`src/rtl/itof_converter.sv`:
```
// Integer (signed/unsigned 32-bit) to IEEE 754 binary32 converter with valid/ready handshake.
// Define ITOF_OUT_REG_EN to register the rounded result in a second stage (latency 2).
module itof_converter (
    input  logic        clk,
    input  logic        reset,
    input  logic        valid_in,
    output logic        ready_out,
    output logic        valid_out,
    input  logic        ready_in,
    input  logic [4:0]  op,
    input  logic [2:0]  rm,
    input  logic [31:0] int_in,
    output logic [31:0] float_out,
    output logic        IE
);

    localparam logic [4:0] FPU_OP_CVTIF = 5'd9;
    localparam logic [4:0] FPU_OP_CVTUF = 5'd10;

    localparam logic [2:0] FPU_RM_RNE = 3'd0;
    localparam logic [2:0] FPU_RM_RTZ = 3'd1;
    localparam logic [2:0] FPU_RM_RDN = 3'd2;
    localparam logic [2:0] FPU_RM_RUP = 3'd3;
    localparam logic [2:0] FPU_RM_RMM = 3'd4;

    logic        s1_valid_q, s1_valid_d;
    logic [2:0]  rm_q, rm_d;
    logic        sgn_q, sgn_d;
    logic [7:0]  exp_q, exp_d;
    logic [22:0] man_q, man_d;
    logic        rnd_q, rnd_d;
    logic        stk_q, stk_d;
    logic        zero_q, zero_d;

    logic        accept;
    logic        s1_xfer;
    logic        in_sgn;
    logic [31:0] in_mag;
    logic [4:0]  in_lz;
    logic [31:0] in_norm;

    logic        inc;
    logic [23:0] man_rnd;
    logic [31:0] rnd_float;
    logic        rnd_ie;

    // Normalise the magnitude so its leading one sits at bit 31
    always_comb begin
        in_sgn = (op == FPU_OP_CVTIF) && int_in[31];
        in_mag = in_sgn ? (~int_in + 32'd1) : int_in;
        in_lz  = '0;
        for (int i = 0; i < 32; i++) begin
            if (in_mag[i]) in_lz = 5'(31 - i);
        end
        in_norm = in_mag << in_lz;
    end

    assign accept = valid_in && ready_out && ((op == FPU_OP_CVTIF) || (op == FPU_OP_CVTUF));

    always_comb begin
        s1_valid_d = s1_valid_q;
        rm_d       = rm_q;
        sgn_d      = sgn_q;
        exp_d      = exp_q;
        man_d      = man_q;
        rnd_d      = rnd_q;
        stk_d      = stk_q;
        zero_d     = zero_q;
        if (accept) begin
            s1_valid_d = 1'b1;
            rm_d       = rm;
            sgn_d      = in_sgn;
            exp_d      = 8'd158 - {3'b000, in_lz};
            man_d      = in_norm[30:8];
            rnd_d      = in_norm[7];
            stk_d      = |in_norm[6:0];
            zero_d     = (in_mag == 32'd0);
        end else if (s1_xfer) begin
            s1_valid_d = 1'b0;
            rm_d       = '0;
            sgn_d      = 1'b0;
            exp_d      = '0;
            man_d      = '0;
            rnd_d      = 1'b0;
            stk_d      = 1'b0;
            zero_d     = 1'b0;
        end
    end

    always_ff @(posedge clk) begin
        if (reset) begin
            s1_valid_q <= 1'b0;
            rm_q       <= '0;
            sgn_q      <= 1'b0;
            exp_q      <= '0;
            man_q      <= '0;
            rnd_q      <= 1'b0;
            stk_q      <= 1'b0;
            zero_q     <= 1'b0;
        end else begin
            s1_valid_q <= s1_valid_d;
            rm_q       <= rm_d;
            sgn_q      <= sgn_d;
            exp_q      <= exp_d;
            man_q      <= man_d;
            rnd_q      <= rnd_d;
            stk_q      <= stk_d;
            zero_q     <= zero_d;
        end
    end

    always_comb begin
        inc = 1'b0;
        case (rm_q)
            FPU_RM_RNE: inc = rnd_q && (stk_q || man_q[0]);
            FPU_RM_RTZ: inc = 1'b0;
            FPU_RM_RDN: inc = sgn_q && (rnd_q || stk_q);
            FPU_RM_RUP: inc = !sgn_q && (rnd_q || stk_q);
            FPU_RM_RMM: inc = rnd_q;
            default:    inc = rnd_q && (stk_q || man_q[0]);
        endcase
        // Carry-out leaves the low 23 bits zero and bumps the exponent
        man_rnd   = {1'b0, man_q} + {23'd0, inc};
        rnd_float = {sgn_q, exp_q + {7'd0, man_rnd[23]}, man_rnd[22:0]};
        rnd_ie    = rnd_q || stk_q;
        if (zero_q) begin
            rnd_float = '0;
            rnd_ie    = 1'b0;
        end
    end

`ifdef ITOF_OUT_REG_EN
    logic        s2_valid_q, s2_valid_d;
    logic [31:0] float_q, float_d;
    logic        ie_q, ie_d;
    logic        s2_load;

    assign s2_load   = !s2_valid_q || ready_in;
    assign s1_xfer   = s1_valid_q && s2_load;
    assign ready_out = !s1_valid_q || s2_load;

    always_comb begin
        s2_valid_d = s2_valid_q;
        float_d    = float_q;
        ie_d       = ie_q;
        if (s2_load) begin
            s2_valid_d = s1_valid_q;
            float_d    = s1_valid_q ? rnd_float : 32'd0;
            ie_d       = s1_valid_q && rnd_ie;
        end
    end

    always_ff @(posedge clk) begin
        if (reset) begin
            s2_valid_q <= 1'b0;
            float_q    <= '0;
            ie_q       <= 1'b0;
        end else begin
            s2_valid_q <= s2_valid_d;
            float_q    <= float_d;
            ie_q       <= ie_d;
        end
    end

    assign valid_out = s2_valid_q;
    assign float_out = float_q;
    assign IE        = ie_q;
`else
    assign s1_xfer   = s1_valid_q && ready_in;
    assign ready_out = ready_in || !s1_valid_q;
    assign valid_out = s1_valid_q;
    assign float_out = rnd_float;
    assign IE        = rnd_ie;
`endif

endmodule

```
`config.mk`:
```
export PLATFORM = asap7
export DESIGN_NAME = itof_converter
export DESIGN_NICKNAME = d
export VERILOG_FILES = /design/src/rtl/itof_converter.sv
export SDC_FILE = /design/constraint.sdc
export NUM_CORES = 1
export LEC_CHECK = 0
export BUFFER_PORTS_ARGS = -buffer_cell BUFx2_ASAP7_75t_R
export CORE_ASPECT_RATIO = 1.2
export CORE_MARGIN = 1
export CORE_UTILIZATION = 35
export CORNER = WC
export DETAILED_ROUTE_END_ITERATION = 10
export GPL_TIMING_DRIVEN = 1
export SLEW_MARGIN = 30
export SYNTH_ARGS = -nofsm -noshare
export SYNTH_HDL_FRONTEND = slang
export SYNTH_SLANG_ARGS = --single-unit
export TNS_END_PERCENT = 1
```
`constraint.sdc`:
```
# times in ps, capacitances in fF
create_clock -name clk -period 1350 [get_ports clk]
set_input_delay 67.5 -clock clk [delete_from_list [all_inputs] [get_ports clk]]
set_output_delay 67.5 -clock clk [all_outputs]
set_load 5 [all_outputs]
```
# Word level (Yosys, flattened, before mapping)

Cells that the tools add are included.

Div/mod/pow operators: 0
Shift operators: 1
$lt $le $gt $ge: 0
Multiplexer cells: 48
Add/subtract/negate cells: 4
Multiply operators: 0
Reduce and logical (&&, ||, !) cells: 16
Bitwise gates (word level): 1
Equality and inequality tests: 6

Operators with widths:

| operator                                                           | count |
|---|---|
| 5-bit 2-to-1 mux                                                   | 32 |
| 32-bit 2-to-1 mux                                                  | 2 |
| 23-bit 2-to-1 mux                                                  | 2 |
| 32-bit by 1-bit adder with 32-bit output (second input constant)   | 1 |
| 32-bit logical NOT                                                 | 1 |
| 32-bit inverter                                                    | 1 |
| 32-bit by 5-bit left shift with 31-bit output                      | 1 |
| 23-bit by 1-bit adder with 24-bit output                           | 1 |
| 8-bit 2-to-1 mux                                                   | 2 |
| 5-bit by 4-bit == test with 1-bit output (second input constant)   | 2 |
| 8-bit by 1-bit adder with 8-bit output                             | 1 |
| 8-bit by 5-bit subtractor with 8-bit output (first input constant) | 1 |
| 1-bit logical AND                                                  | 7 |
| 1-bit 2-to-1 mux                                                   | 7 |
| 7-bit OR reduction                                                 | 1 |
| 3-bit by 2-bit == test with 1-bit output (second input constant)   | 2 |
| 3-bit 2-to-1 mux                                                   | 2 |
| 1-bit logical OR                                                   | 4 |
| 1-bit one-hot mux with 4 select lines                              | 1 |
| 3-bit by 1-bit == test with 1-bit output (second input constant)   | 1 |
| 3-bit == test (second input constant)                              | 1 |
| 1-bit logical NOT                                                  | 2 |
| 2-bit nonzero test                                                 | 1 |

Output and inout bits: 35
Bits of input ports: 44
Bits in registers: 39
Memory bits (read-only): 0
Latch bits: 0
RAM bits: 0
Memories: 0

# Longest topological paths before layout

Gate-level depths: netlist of the first run.

Depth after elaboration: 38
Depth in mapped cells: 20
Gate-level depth less buffers: 14

# Least setup slack after synthesis of the first run

Ideal clock, no wire load.

Path type: register -> output
Start: register rm_q[0]
End: output port float_out[30]
Arrival: 1,072.5 ps
Stages on the path, launching flop included: 15
Buffers on the path: 0
Data required time: 1,282.5 ps
Slack: 210.0 ps
Cells stage by stage: DFFHQNx1 > XNOR2x1 > OR4x1 > OA21x2 > OR5x2 > OR5x2 > OR5x2 > OR5x2 > OR5x2 > OR4x2 > OR3x1 > OR2x2 > OR3x1 > OR3x1 > AND3x2

Longest elaborated chain between the ends: 5
Elaborated cells between the ends (all ways): 8
Classes of those cells: add/sub (2); eq/ne (4); mux (2)

Ends and longest elaborated chain:

| item                                                             | RTL line | text |
|---|---|---|
| start: declaration                                               | 27       | `logic [2:0] rm_q, rm_d;` |
| start signal: assignment                                         | 102      | `rm_q <= rm_d;` |
| 3-bit by 1-bit == test with 1-bit output (tied with other cells) | 114      | `case (rm_q)` |
| 1-bit one-hot mux with 4 select lines (*)                        | 114      |  |
| 23-bit by 1-bit adder with 24-bit output (*)                     | 123      | `man_rnd = {1'b0, man_q} + {23'd0, inc};` |
| 8-bit by 1-bit adder with 8-bit output (*)                       | 124      | `rnd_float = {sgn_q, exp_q + {7'd0, man_rnd[23]}, man_rnd[22:0]};` |
| 32-bit 2-to-1 mux (*)                                            | 126      | `if (zero_q) begin` |
| end: declaration                                                 | 13       | `output logic [31:0] float_out,` |

Mark *: on every way between the ends. The rest lies on a longest branch, timed or not.

# Worst setup path in the final report of the first run

Start: register man_q[0]
End: output port float_out[30]

Longest elaborated chain between the ends: 6

Ends and longest elaborated chain:

| item                                         | RTL line | text |
|---|---|---|
| start: declaration                           | 30       | `logic [22:0] man_q, man_d;` |
| start signal: assignment                     | 105      | `man_q <= man_d;` |
| 1-bit logical OR                             | 115, 120 |  |
| 1-bit logical AND                            | 115, 120 |  |
| 1-bit one-hot mux with 4 select lines        | 114      |  |
| 23-bit by 1-bit adder with 24-bit output (*) | 123      |  |
| 8-bit by 1-bit adder with 8-bit output (*)   | 124      |  |
| 32-bit 2-to-1 mux (*)                        | 126      |  |

Marks and branches as above.

==> run summary, run 1 <==
OUTCOME
--------------------------------------------------------------------------------------------------
Run status .......................................................................... finished, final reports clean

CRITICAL PATH
--------------------------------------------------------------------------------------------------
Critical Setup Path Class ...........................................................      reg2out
Register-to-register setup slack ....................................................       814 ps
Stage delay of the slowest cell on the critical path ................................       107 ps
Crit-path leading delay family ...................................................... simple AND/OR/NAND/NOR gates
Critical path's most frequent cell .................................................. OR5x2_ASAP7_75t_R
CP bufs+invs ........................................................................            1
Sort of element at the end of the critical path ..................................... primary output
Crit path launch type ...............................................................         flop
CP Data Arrival Time ................................................................      1227 ps
Max stage delay cell, worst path .................................................... OR5x2_ASAP7_75t_R
List of cells traversed by the critical path ........................................ AND2x2 -> MAJx2 -> OA21x2 -> OR5x2 -> OR5x2 -> OR5x2 -> OR5x2 -> OR5x2 -> OR4x2 -> OR3x1 -> OR2x2 -> OR3x1 -> OR3x1 -> AND3x2 -> BUFx2
Required arrival time at the worst endpoint .........................................      1283 ps
Maximum fanout count along the critical path ........................................            6

ROUTING
--------------------------------------------------------------------------------------------------
Drt initial violations ..............................................................          155
Vias per inst .......................................................................         7.65
DRT antenna net count ...............................................................            0
Total number of vias ................................................................         7638
Total length of routed wires ........................................................      2140 um
First-pass detailed-route iteration total ...........................................            6
Post-route DRC ......................................................................            0
Post-detailed-route wirelength per cell .............................................      2.14 um

FLOORPLAN
--------------------------------------------------------------------------------------------------
Boundary Pins .......................................................................           79
Die height ..........................................................................      19.7 um
Effective utilization at floorplan ..................................................        35.4%
Cell Rows ...........................................................................           65
Die Area ............................................................................    329 sq um
Horizontal extent of the die ........................................................      16.7 um
Floorplan Core Area .................................................................    258 sq um

SYNTH
--------------------------------------------------------------------------------------------------
Sequential element share of the synthesized area ....................................        12.2%
Number of synthesis warnings ........................................................            1
Total standard cell area after synthesis ............................................   91.2 sq um
Synthesized netlist net count .......................................................          887
Seq cells post-synth ................................................................           38
Netlist cell types ..................................................................           38
Post-Syn Area per Cell ..............................................................  0.108 sq um
Instance count of the mapped netlist ................................................          843

GLOBAL ROUTING
--------------------------------------------------------------------------------------------------
Largest net degree at the start of global routing ...................................           54
First-pass GRT wire length ..........................................................      3330 um
Overall fraction of global-route tracks in use ......................................        7.55%
Sum of overflow across all layers after global routing ..............................            0
Via count of the first global-routing pass ..........................................         6754

FINISH
--------------------------------------------------------------------------------------------------
Multi-input combinational cell area .................................................   72.4 sq um
# nets final ........................................................................          912
Most frequent standard cell in the layout excluding fill and tap cells .............. BUFx2_ASAP7_75t_R
Most frequent cells in the layout ................................................... BUFx2_ASAP7_75t_R, AND2x2_ASAP7_75t_R, AND3x1_ASAP7_75t_R
Area delta synth->final .............................................................        7.08%
Number of antenna diodes ............................................................            0
Register cell area after layout .....................................................   11.1 sq um
Final Cell Area .....................................................................   97.6 sq um
Filler instances ....................................................................         1384
Fraction of final layout cells with drive strength greater than 1 ...................        43.7%
Final Non-Filler Cells ..............................................................          999

PLACED DESIGN
--------------------------------------------------------------------------------------------------
Quantity of I/O buffers inserted on ports ...........................................           78
Routability cong. ...................................................................        0.559
Number of placed instances with taps included .......................................          989
Placement-stage cell area ...........................................................   96.4 sq um
Detailed Place HPWL .................................................................      1720 um

CLOCKING
--------------------------------------------------------------------------------------------------
Clock tree root buffer cell ......................................................... BUFx4_ASAP7_75t_R
Clk Latency, worst-skew pair ........................................................        80 ps
Count of H-tree levels built during CTS .............................................            2
Post-CTS setup buffer count .........................................................            0
TritonCTS clock tree ................................................................         done
TritonCTS buffer count ..............................................................            5
Post-CTS Hold Buffers ...............................................................            0
Clock transition time at the flip-flop clock pins of the worst setup and hold paths .        34 ps
Longest Clk Path Bufs ...............................................................            2
Post-cts resize count ...............................................................            0
Clock Sink Count ....................................................................           38

STA
--------------------------------------------------------------------------------------------------
Final sum of negative setup slack ...................................................         0 ps
Period utilisation layout ...........................................................        95.9%
Worst-case clock skew ...............................................................      5.15 ps
Setup repair after global routing missed its margin .................................        false
Worst-margin pin slew ...............................................................       217 ps
Number of hold violations in the final report .......................................            0
Clock period minus final worst setup slack ..........................................      1295 ps
Final number of max-transition violations ...........................................            0
Final count of negative-setup-slack endpoints .......................................            0
Highest clock rate ..................................................................      772 MHz
Worst slew margin ...................................................................        32.2%

PWR
--------------------------------------------------------------------------------------------------
Static Leak .........................................................................      1250 nW
Power Density .......................................................................  920 nW/um^2
Maximum vdd drop ....................................................................   0.000401 V

JOB
--------------------------------------------------------------------------------------------------
Count of max-cap constraint violations ..............................................            0

HOLD PATH
--------------------------------------------------------------------------------------------------
Hold WC Path Type ...................................................................       in2reg

==> layout make-up <==
type / count / share of cell area [%]
inverters: 48 / 2.15
flip-flops and latches: 38 / 11.4
repair buffers: 95 / 7.53
multi-input cells: 680 / 74.1
well taps: 130 / 3.88
clock buffers: 8 / 0.926
==> synth_stat cells, drive strengths merged <==
master   n  area (sq um)
OA21    54          5.51
OAI21   12          1.40
OR5     17          2.06
AO221    6         0.875
AOI211   6          1.05
OAI22    4         0.583
OR2     39          3.56
INV     48          2.10
NOR2    25          2.19
AND5     6         0.700
AND2    76          6.65
XNOR2   22          3.54
NAND2   52          4.55
DFFHQN  38          11.1
OA33     1         0.146
AOI221   5          1.02
OA31    10          2.19
OA211   44          5.13
BUF     77          5.61
AOI22    3         0.437
OR3     56          4.90
AO31     3         0.700
MAJ      1         0.131
AND4    18          1.84
AO21    45          3.94
AOI21   13          1.52
NAND3    5         0.802
OR4     35          3.59
AO22     9          1.18
XOR2    19          3.05
AO32    14          1.63
AND3    73          6.40
NOR3     7          1.12
==> cells by family (layout without fill, tap and decap cells) <==
| kind of cell | after synthesis | after routing | synth area share, % |
|---|---|---|---|
| XOR/XNOR | 41 | 41 | 7.23 |
| adder cells (fa/ha/maj) | 1 | 1 | 0.144 |
| buffers and inverters | 125 | 151 | 8.46 |
| AND/OR/NAND/NOR | 409 | 409 | 42.1 |
| AO/OA/AOI/OAI | 229 | 229 | 30.0 |
| flip-flops | 38 | 38 | 12.2 |
==> routing by layer <==
layer | global-route usage (%) | up-vias | routed length [um]
M1 | - | 3129 | -
M2 | 18.4 | 4176 | 912
M3 | 15.7 | 293 | 1070
M4 | 0.985 | 40 | 113
M5 | 1.26 | 0 | 42
M6 | 0 | 0 | 0
M7 | 0 | - | 0
==> report_power, final <==
group | switching [mW] | internal [mW]
Combinational | 0.0222 | 0.0211
Clock | 0.00837 | 0.00926
Sequential | 0.000667 | 0.0270
Total | 0.0312 | 0.0573
==> flip-flops by register name, summed over array words and instances (netlist names) <==
register,count
exp_q,7
valid_out,1
rm_q,3
man_q,23
zero_q,1
stk_q,1
rnd_q,1
sgn_q,1
==> path summary, 6_finish.rpt <==
kind | startpoint | endpoint | cells after the start
setup reg to reg | valid_out | man_q[16] | 10
setup / recovery | man_q[0] | float_out[30] | 15
hold / removal | rm[2] | rm_q[2] | 3
hold reg to reg | man_q[22] | man_q[22] | 1
==> tightest hold or removal path, delay by kind of cell <==
family                 cells  cell delay (ps)
buffers and inverters      1               24
AOI/OAI and AO/OA          1               15
and+or+nand+nor            1               14
==> through the flow <==
stage	utilization (%)	worst slack [ps]	hold slack [ps]	total power, mW
2_1_floorplan	-	210	75.5	0.0661
3_3_place_gp	37.2	154	99.2	0.0724
3_5_place_dp	37.4	147	100	0.0729
4_1_cts	37.8	56.0	17.9	0.0895
5_1_grt	37.9	31.9	16.7	0.0925
6_report	37.9	55.2	19.1	0.0898
Note: power is estimated with default switching activity, not from simulation.
==> run 2, diff against run 1 <==
- MAX_ROUTING_LAYER: not set -> M5
==> run summary, run 2 (synthesized netlist as in run 1, its figures left out) <==
GLOBAL ROUTING
--------------------------------------------------------------------------------------------------
First-pass GRT wire length ..........................................................      3380 um
Sum of overflow across all layers after global routing ..............................            0
Via count of the first global-routing pass ..........................................         6782
Overall fraction of global-route tracks in use ......................................        9.88%
Largest net degree at the start of global routing ...................................           54

PLACED DESIGN
--------------------------------------------------------------------------------------------------
Detailed Place HPWL .................................................................      1720 um
Quantity of I/O buffers inserted on ports ...........................................           78
Placement-stage cell area ...........................................................   96.4 sq um
Routability cong. ...................................................................        0.585
Number of placed instances with taps included .......................................          989
Setup slack after placement .........................................................       146 ps

FLOORPLAN
--------------------------------------------------------------------------------------------------
Die Area ............................................................................    329 sq um
Effective utilization at floorplan ..................................................        35.4%
Cell Rows ...........................................................................           65
Boundary Pins .......................................................................           79
Die height ..........................................................................      19.7 um
Horizontal extent of the die ........................................................      16.7 um
Floorplan Core Area .................................................................    258 sq um

FINISH
--------------------------------------------------------------------------------------------------
Number of flip-flops in the largest register ........................................           23
Most frequent cells in the layout ................................................... BUFx2_ASAP7_75t_R, AND2x2_ASAP7_75t_R, AND3x1_ASAP7_75t_R
Final Non-Filler Cells ..............................................................          999
Regs by FF count .................................................................... man_q: 23 flops, exp_q: 7 flops, rm_q: 3 flops
Most flop-heavy register ............................................................        man_q
Fraction of final layout cells with drive strength greater than 1 ...................        43.7%
Number of antenna diodes ............................................................            0
Most frequent standard cell in the layout excluding fill and tap cells .............. BUFx2_ASAP7_75t_R
Register cell area after layout .....................................................   11.1 sq um
Final Cell Area .....................................................................   97.6 sq um
Multi-input combinational cell area .................................................   72.4 sq um
Filler instances ....................................................................         1408
Area delta synth->final .............................................................        7.08%
# nets final ........................................................................          912

CLOCKING
--------------------------------------------------------------------------------------------------
Post-CTS Hold Buffers ...............................................................            0
Clock tree root buffer cell ......................................................... BUFx4_ASAP7_75t_R
Longest Clk Path Bufs ...............................................................            2
Count of H-tree levels built during CTS .............................................            2
Post-CTS setup buffer count .........................................................            0
Clock transition time at the flip-flop clock pins of the worst setup and hold paths .        33 ps
Post-cts resize count ...............................................................            0
Clock Sink Count ....................................................................           38
TritonCTS buffer count ..............................................................            5
TritonCTS clock tree ................................................................         done
Clk Latency, worst-skew pair ........................................................        80 ps

ROUTING
--------------------------------------------------------------------------------------------------
Drt initial violations ..............................................................          229
Total length of routed wires ........................................................      2150 um
Total number of vias ................................................................         7635
Post-detailed-route wirelength per cell .............................................      2.15 um
Vias per inst .......................................................................         7.64
DRT antenna net count ...............................................................            0
First-pass detailed-route iteration total ...........................................            4
Post-route DRC ......................................................................            0

STA
--------------------------------------------------------------------------------------------------
Worst-margin pin slew ...............................................................       206 ps
Setup repair after global routing missed its margin .................................        false
Number of hold violations in the final report .......................................            0
Worst path setup slack after routing ................................................      55.3 ps
Final count of negative-setup-slack endpoints .......................................            0
Worst slew margin ...................................................................        35.5%
Period utilisation layout ...........................................................        95.9%
Highest clock rate ..................................................................      772 MHz
Worst-case clock skew ...............................................................      3.73 ps
Clock period minus final worst setup slack ..........................................      1295 ps
Final sum of negative setup slack ...................................................         0 ps
Final number of max-transition violations ...........................................            0

CRITICAL PATH
--------------------------------------------------------------------------------------------------
Origin of the critical flop-to-flop path ............................................    valid_out
Register-to-register setup slack ....................................................       817 ps
CP bufs+invs ........................................................................            1
Required arrival time at the worst endpoint .........................................      1283 ps
Stage delay of the slowest cell on the critical path ................................       106 ps
Critical path's most frequent cell .................................................. OR5x2_ASAP7_75t_R
Sort of element at the end of the critical path ..................................... primary output
Critical register-to-register path endpoint .........................................    man_q[16]
Worst R2R Path Depth ................................................................           10
CP Data Arrival Time ................................................................      1227 ps
Crit-path leading delay family ...................................................... simple AND/OR/NAND/NOR gates
Max stage delay cell, worst path .................................................... OR5x2_ASAP7_75t_R
Maximum fanout count along the critical path ........................................            6
List of cells traversed by the critical path ........................................ XNOR2x1 -> OR4x1 -> OA21x2 -> OR5x2 -> OR5x2 -> OR5x2 -> OR5x2 -> OR5x2 -> OR4x2 -> OR3x1 -> OR2x2 -> OR3x1 -> OR3x1 -> AND3x2 -> BUFx2
Critical Setup Path Class ...........................................................      reg2out
Crit path launch type ...............................................................         flop

PWR
--------------------------------------------------------------------------------------------------
Static Leak .........................................................................      1250 nW
Power consumption ...................................................................    0.0899 mW
Maximum vdd drop ....................................................................   0.000330 V
Power Density .......................................................................  921 nW/um^2

HOLD PATH
--------------------------------------------------------------------------------------------------
Worst Hold Endpoint .................................................................      rm_q[2]
Hold WC Path Type ...................................................................       in2reg
Number of stages on the worst hold path .............................................            3
Worst hold start ....................................................................        rm[2]

OUTCOME
--------------------------------------------------------------------------------------------------
Run status .......................................................................... finished, final reports clean

JOB
--------------------------------------------------------------------------------------------------
Count of max-cap constraint violations ..............................................            0

==> run 2: cell counts in the layout (fill, tap and decap cells not counted) <==
Identical to the previous run, type by type.
==> run 2: cell type report <==
type	count	share of cell area [%]
sequential	38	11.4
clock buffer	8	0.926
multi-input combinational	680	74.1
tap	130	3.88
timing repair buffer	95	7.53
inverter	48	2.15
==> run 2: worst max path at each step <==
| stage | start | end | slack (ps) | cells after the start |
|---|---|---|---|---|
| global placement | rm_q[0] | float_out[30] | 153 | 15 |
| floorplan | rm_q[0] | float_out[30] | 210 | 14 |
| finish | rm_q[0] | float_out[30] | 55 | 15 |
| global route | rm_q[0] | float_out[30] | 29 | 15 |
| CTS | rm_q[0] | float_out[30] | 53 | 15 |
| detailed placement | rm_q[0] | float_out[30] | 146 | 15 |
==> run 2: report_power, final <==
part | total [mW] | internal, mW | switching, mW | leakage (nW)
Sequential | 0.0277 | 0.0270 | 0.000665 | 96.7
Clock | 0.0178 | 0.00926 | 0.00852 | 15.3
Combinational | 0.0444 | 0.0211 | 0.0222 | 1130
==> run 2: layer usage <==
layer / track usage [%] / up-vias / wire (um)
M1: - / 3129 / -
M2: 18.8 / 4147 / 932
M3: 16.0 / 319 / 1080
M4: 0.546 / 40 / 91
M5: 1.10 / 0 / 37
M6: - / 0 / 0
M7: - / - / 0
==> run 2: worst reg2reg max path, stage delays in order (launching register included) <==
cell and delay [ps]:
DFFHQNx1_ASAP7_75t_R 83, OR2x2_ASAP7_75t_R 48, NAND2x1_ASAP7_75t_R 25, NOR2x1_ASAP7_75t_R 20, BUFx2_ASAP7_75t_R 67, AO21x1_ASAP7_75t_R 51
BUFx2_ASAP7_75t_R 63, AND2x2_ASAP7_75t_R 61, AND2x2_ASAP7_75t_R 35, AO32x1_ASAP7_75t_R 46, AO21x1_ASAP7_75t_R 34
==> run 2: through the flow <==
| stage | hold slack, ps | util (%) |
|---|---|---|
| after floorplan | 75.5 | - |
| after global placement | 99.2 | 37.2 |
| after detailed placement | 98.2 | 37.4 |
| after CTS | 16.3 | 37.8 |
| after global routing | 13.8 | 37.9 |
| final | 16.9 | 37.9 |
==> run 3, diff against run 2 <==
- clock period: 1350 -> 1520 ps (I/O delays scaled with it)
==> run summary, run 3 (synthesized netlist as in run 1, its figures left out) <==
OUTCOME
--------------------------------------------------------------------------------------------------
Run status .......................................................................... finished, final reports clean

FLOORPLAN
--------------------------------------------------------------------------------------------------
Floorplan Core Area .................................................................    258 sq um
Horizontal extent of the die ........................................................      16.7 um
Effective utilization at floorplan ..................................................        35.4%
Boundary Pins .......................................................................           79
Die height ..........................................................................      19.7 um
Die Area ............................................................................    329 sq um
Cell Rows ...........................................................................           65

STA
--------------------------------------------------------------------------------------------------
Worst path setup slack after routing ................................................       213 ps
Final number of max-transition violations ...........................................            0
Worst-margin pin slew ...............................................................       208 ps
Clock period minus final worst setup slack ..........................................      1307 ps
Worst slew margin ...................................................................        35.1%
Final sum of negative setup slack ...................................................         0 ps
Worst-case clock skew ...............................................................      3.67 ps
Number of hold violations in the final report .......................................            0
Setup repair after global routing missed its margin .................................        false
Highest clock rate ..................................................................      765 MHz
Period utilisation layout ...........................................................        86.0%
Final count of negative-setup-slack endpoints .......................................            0

FINISH
--------------------------------------------------------------------------------------------------
Post-layout utilization of the core .................................................        37.8%
# nets final ........................................................................          910
Fraction of final layout cells with drive strength greater than 1 ...................        43.6%
Filler instances ....................................................................         1344
Most frequent cells in the layout ................................................... BUFx2_ASAP7_75t_R, AND2x2_ASAP7_75t_R, AND3x1_ASAP7_75t_R
Regs by FF count .................................................................... man_q: 23 flops, exp_q: 7 flops, rm_q: 3 flops
Number of flip-flops in the largest register ........................................           23
Most flop-heavy register ............................................................        man_q
Most frequent standard cell in the layout excluding fill and tap cells .............. BUFx2_ASAP7_75t_R
Number of antenna diodes ............................................................            0
Final Cell Area .....................................................................   97.4 sq um
Area delta synth->final .............................................................        6.83%

CLOCKING
--------------------------------------------------------------------------------------------------
Clk Latency, worst-skew pair ........................................................        79 ps
TritonCTS clock tree ................................................................         done
Clock Sink Count ....................................................................           38
Post-cts resize count ...............................................................            0
Clock transition time at the flip-flop clock pins of the worst setup and hold paths .        33 ps
Longest Clk Path Bufs ...............................................................            2
Post-CTS setup buffer count .........................................................            0
Clock tree root buffer cell ......................................................... BUFx4_ASAP7_75t_R
Post-CTS Hold Buffers ...............................................................            0
TritonCTS buffer count ..............................................................            5
Count of H-tree levels built during CTS .............................................            2

CRITICAL PATH
--------------------------------------------------------------------------------------------------
Sort of element at the end of the critical path ..................................... primary output
Maximum fanout count along the critical path ........................................            6
Crit path launch type ...............................................................         flop
Critical Setup Path Class ...........................................................      reg2out
Required arrival time at the worst endpoint .........................................      1444 ps
CP Data Arrival Time ................................................................      1231 ps

PLACED DESIGN
--------------------------------------------------------------------------------------------------
Setup slack after placement .........................................................       306 ps
Routability cong. ...................................................................        0.599
Detailed Place HPWL .................................................................      1730 um
Quantity of I/O buffers inserted on ports ...........................................           78
Placement-stage cell area ...........................................................   96.1 sq um

PWR
--------------------------------------------------------------------------------------------------
Share of total power in combinational logic .........................................        48.5%
Static Leak .........................................................................      1240 nW
Maximum vdd drop ....................................................................   0.000298 V
Power Density .......................................................................  828 nW/um^2
Cell Int Power ......................................................................    0.0515 mW
Share of power burned in registers ..................................................        30.6%
Share of power burned in the clock network ..........................................        20.9%
Switching Power .....................................................................    0.0279 mW
Switching Share .....................................................................        34.6%

ROUTING
--------------------------------------------------------------------------------------------------
First-pass detailed-route iteration total ...........................................            4
DRT antenna net count ...............................................................            0
Total length of routed wires ........................................................      2150 um
Post-route DRC ......................................................................            0
Vias per inst .......................................................................         7.65
Drt initial violations ..............................................................          159
Post-route M2 wirelength ............................................................       919 um
M4 wire len .........................................................................       106 um
Post-detailed-route wirelength per cell .............................................      2.16 um
M3 WL post-DR .......................................................................      1080 um
Total number of vias ................................................................         7631

GLOBAL ROUTING
--------------------------------------------------------------------------------------------------
First-pass GRT wire length ..........................................................      3370 um
Via count of the first global-routing pass ..........................................         6826
Overall fraction of global-route tracks in use ......................................        9.91%
Largest net degree at the start of global routing ...................................           54
Sum of overflow across all layers after global routing ..............................            0

HOLD PATH
--------------------------------------------------------------------------------------------------
Hold WC Path Type ...................................................................       in2reg

JOB
--------------------------------------------------------------------------------------------------
Count of max-cap constraint violations ..............................................            0

run 3: worst paths after layout:
path                                start            end  slack [ps]  cells after the start
worst max-delay path              rm_q[0]  float_out[30]         213                     15
worst min-delay path                rm[2]        rm_q[2]          25                      3
worst max register to register  valid_out      man_q[16]         988                     10
worst min register to register  man_q[22]      man_q[22]         100                      1
run 3: power groups by stage:
stage                     clock (mW)  combinational [mW]  sequential, mW
after floorplan                    0              0.0333          0.0255
after global placement             0              0.0388          0.0256
after detailed placement           0              0.0389          0.0256
after CTS                     0.0171              0.0390          0.0246
after global routing          0.0177              0.0408          0.0247
final                         0.0168              0.0391          0.0247
run 3: per-layer routing:
| metal | vias up | part of all wire (%) | GRT usage (%) |
|---|---|---|---|
| M1 | 3125 | - | - |
| M2 | 4131 | 43 | 18.7 |
| M3 | 334 | 50 | 16.0 |
| M4 | 41 | 4.9 | 0.617 |
| M5 | 0 | 2.1 | 1.31 |
| M6 | 0 | 0 | - |
| M7 | - | 0 | - |
run 3: critical path: stages (launching register included):
cell	delay, ps
DFFHQNx1_ASAP7_75t_R	101
XNOR2x1_ASAP7_75t_R	41
OR4x1_ASAP7_75t_R	60
OA21x2_ASAP7_75t_R	36
OR5x2_ASAP7_75t_R	100
OR5x2_ASAP7_75t_R	105
OR5x2_ASAP7_75t_R	104
OR5x2_ASAP7_75t_R	103
OR5x2_ASAP7_75t_R	108
OR4x2_ASAP7_75t_R	85
OR3x1_ASAP7_75t_R	62
OR2x2_ASAP7_75t_R	48
OR3x1_ASAP7_75t_R	71
OR3x1_ASAP7_75t_R	52
AND3x2_ASAP7_75t_R	28
BUFx2_ASAP7_75t_R	42
run 3: through the flow:
step           power [mW]  instances  hold WS (ps)
2_1_floorplan      0.0588        843          84.0
3_3_place_gp       0.0644        985           100
3_5_place_dp       0.0645        987          99.1
4_1_cts            0.0807        995          24.0
5_1_grt            0.0832        997          22.8
6_report           0.0806        997          25.3
run 3: cell type report:
type	instances	area (sq um)	share of cell area, %
timing repair buffer	93	7.03	7.22
sequential	38	11.1	11.4
clock inverter	1	0.0729	0.0749
tap	130	3.79	3.89
multi-input combinational	680	72.4	74.3
clock buffer	7	0.919	0.943
inverter	48	2.10	2.16
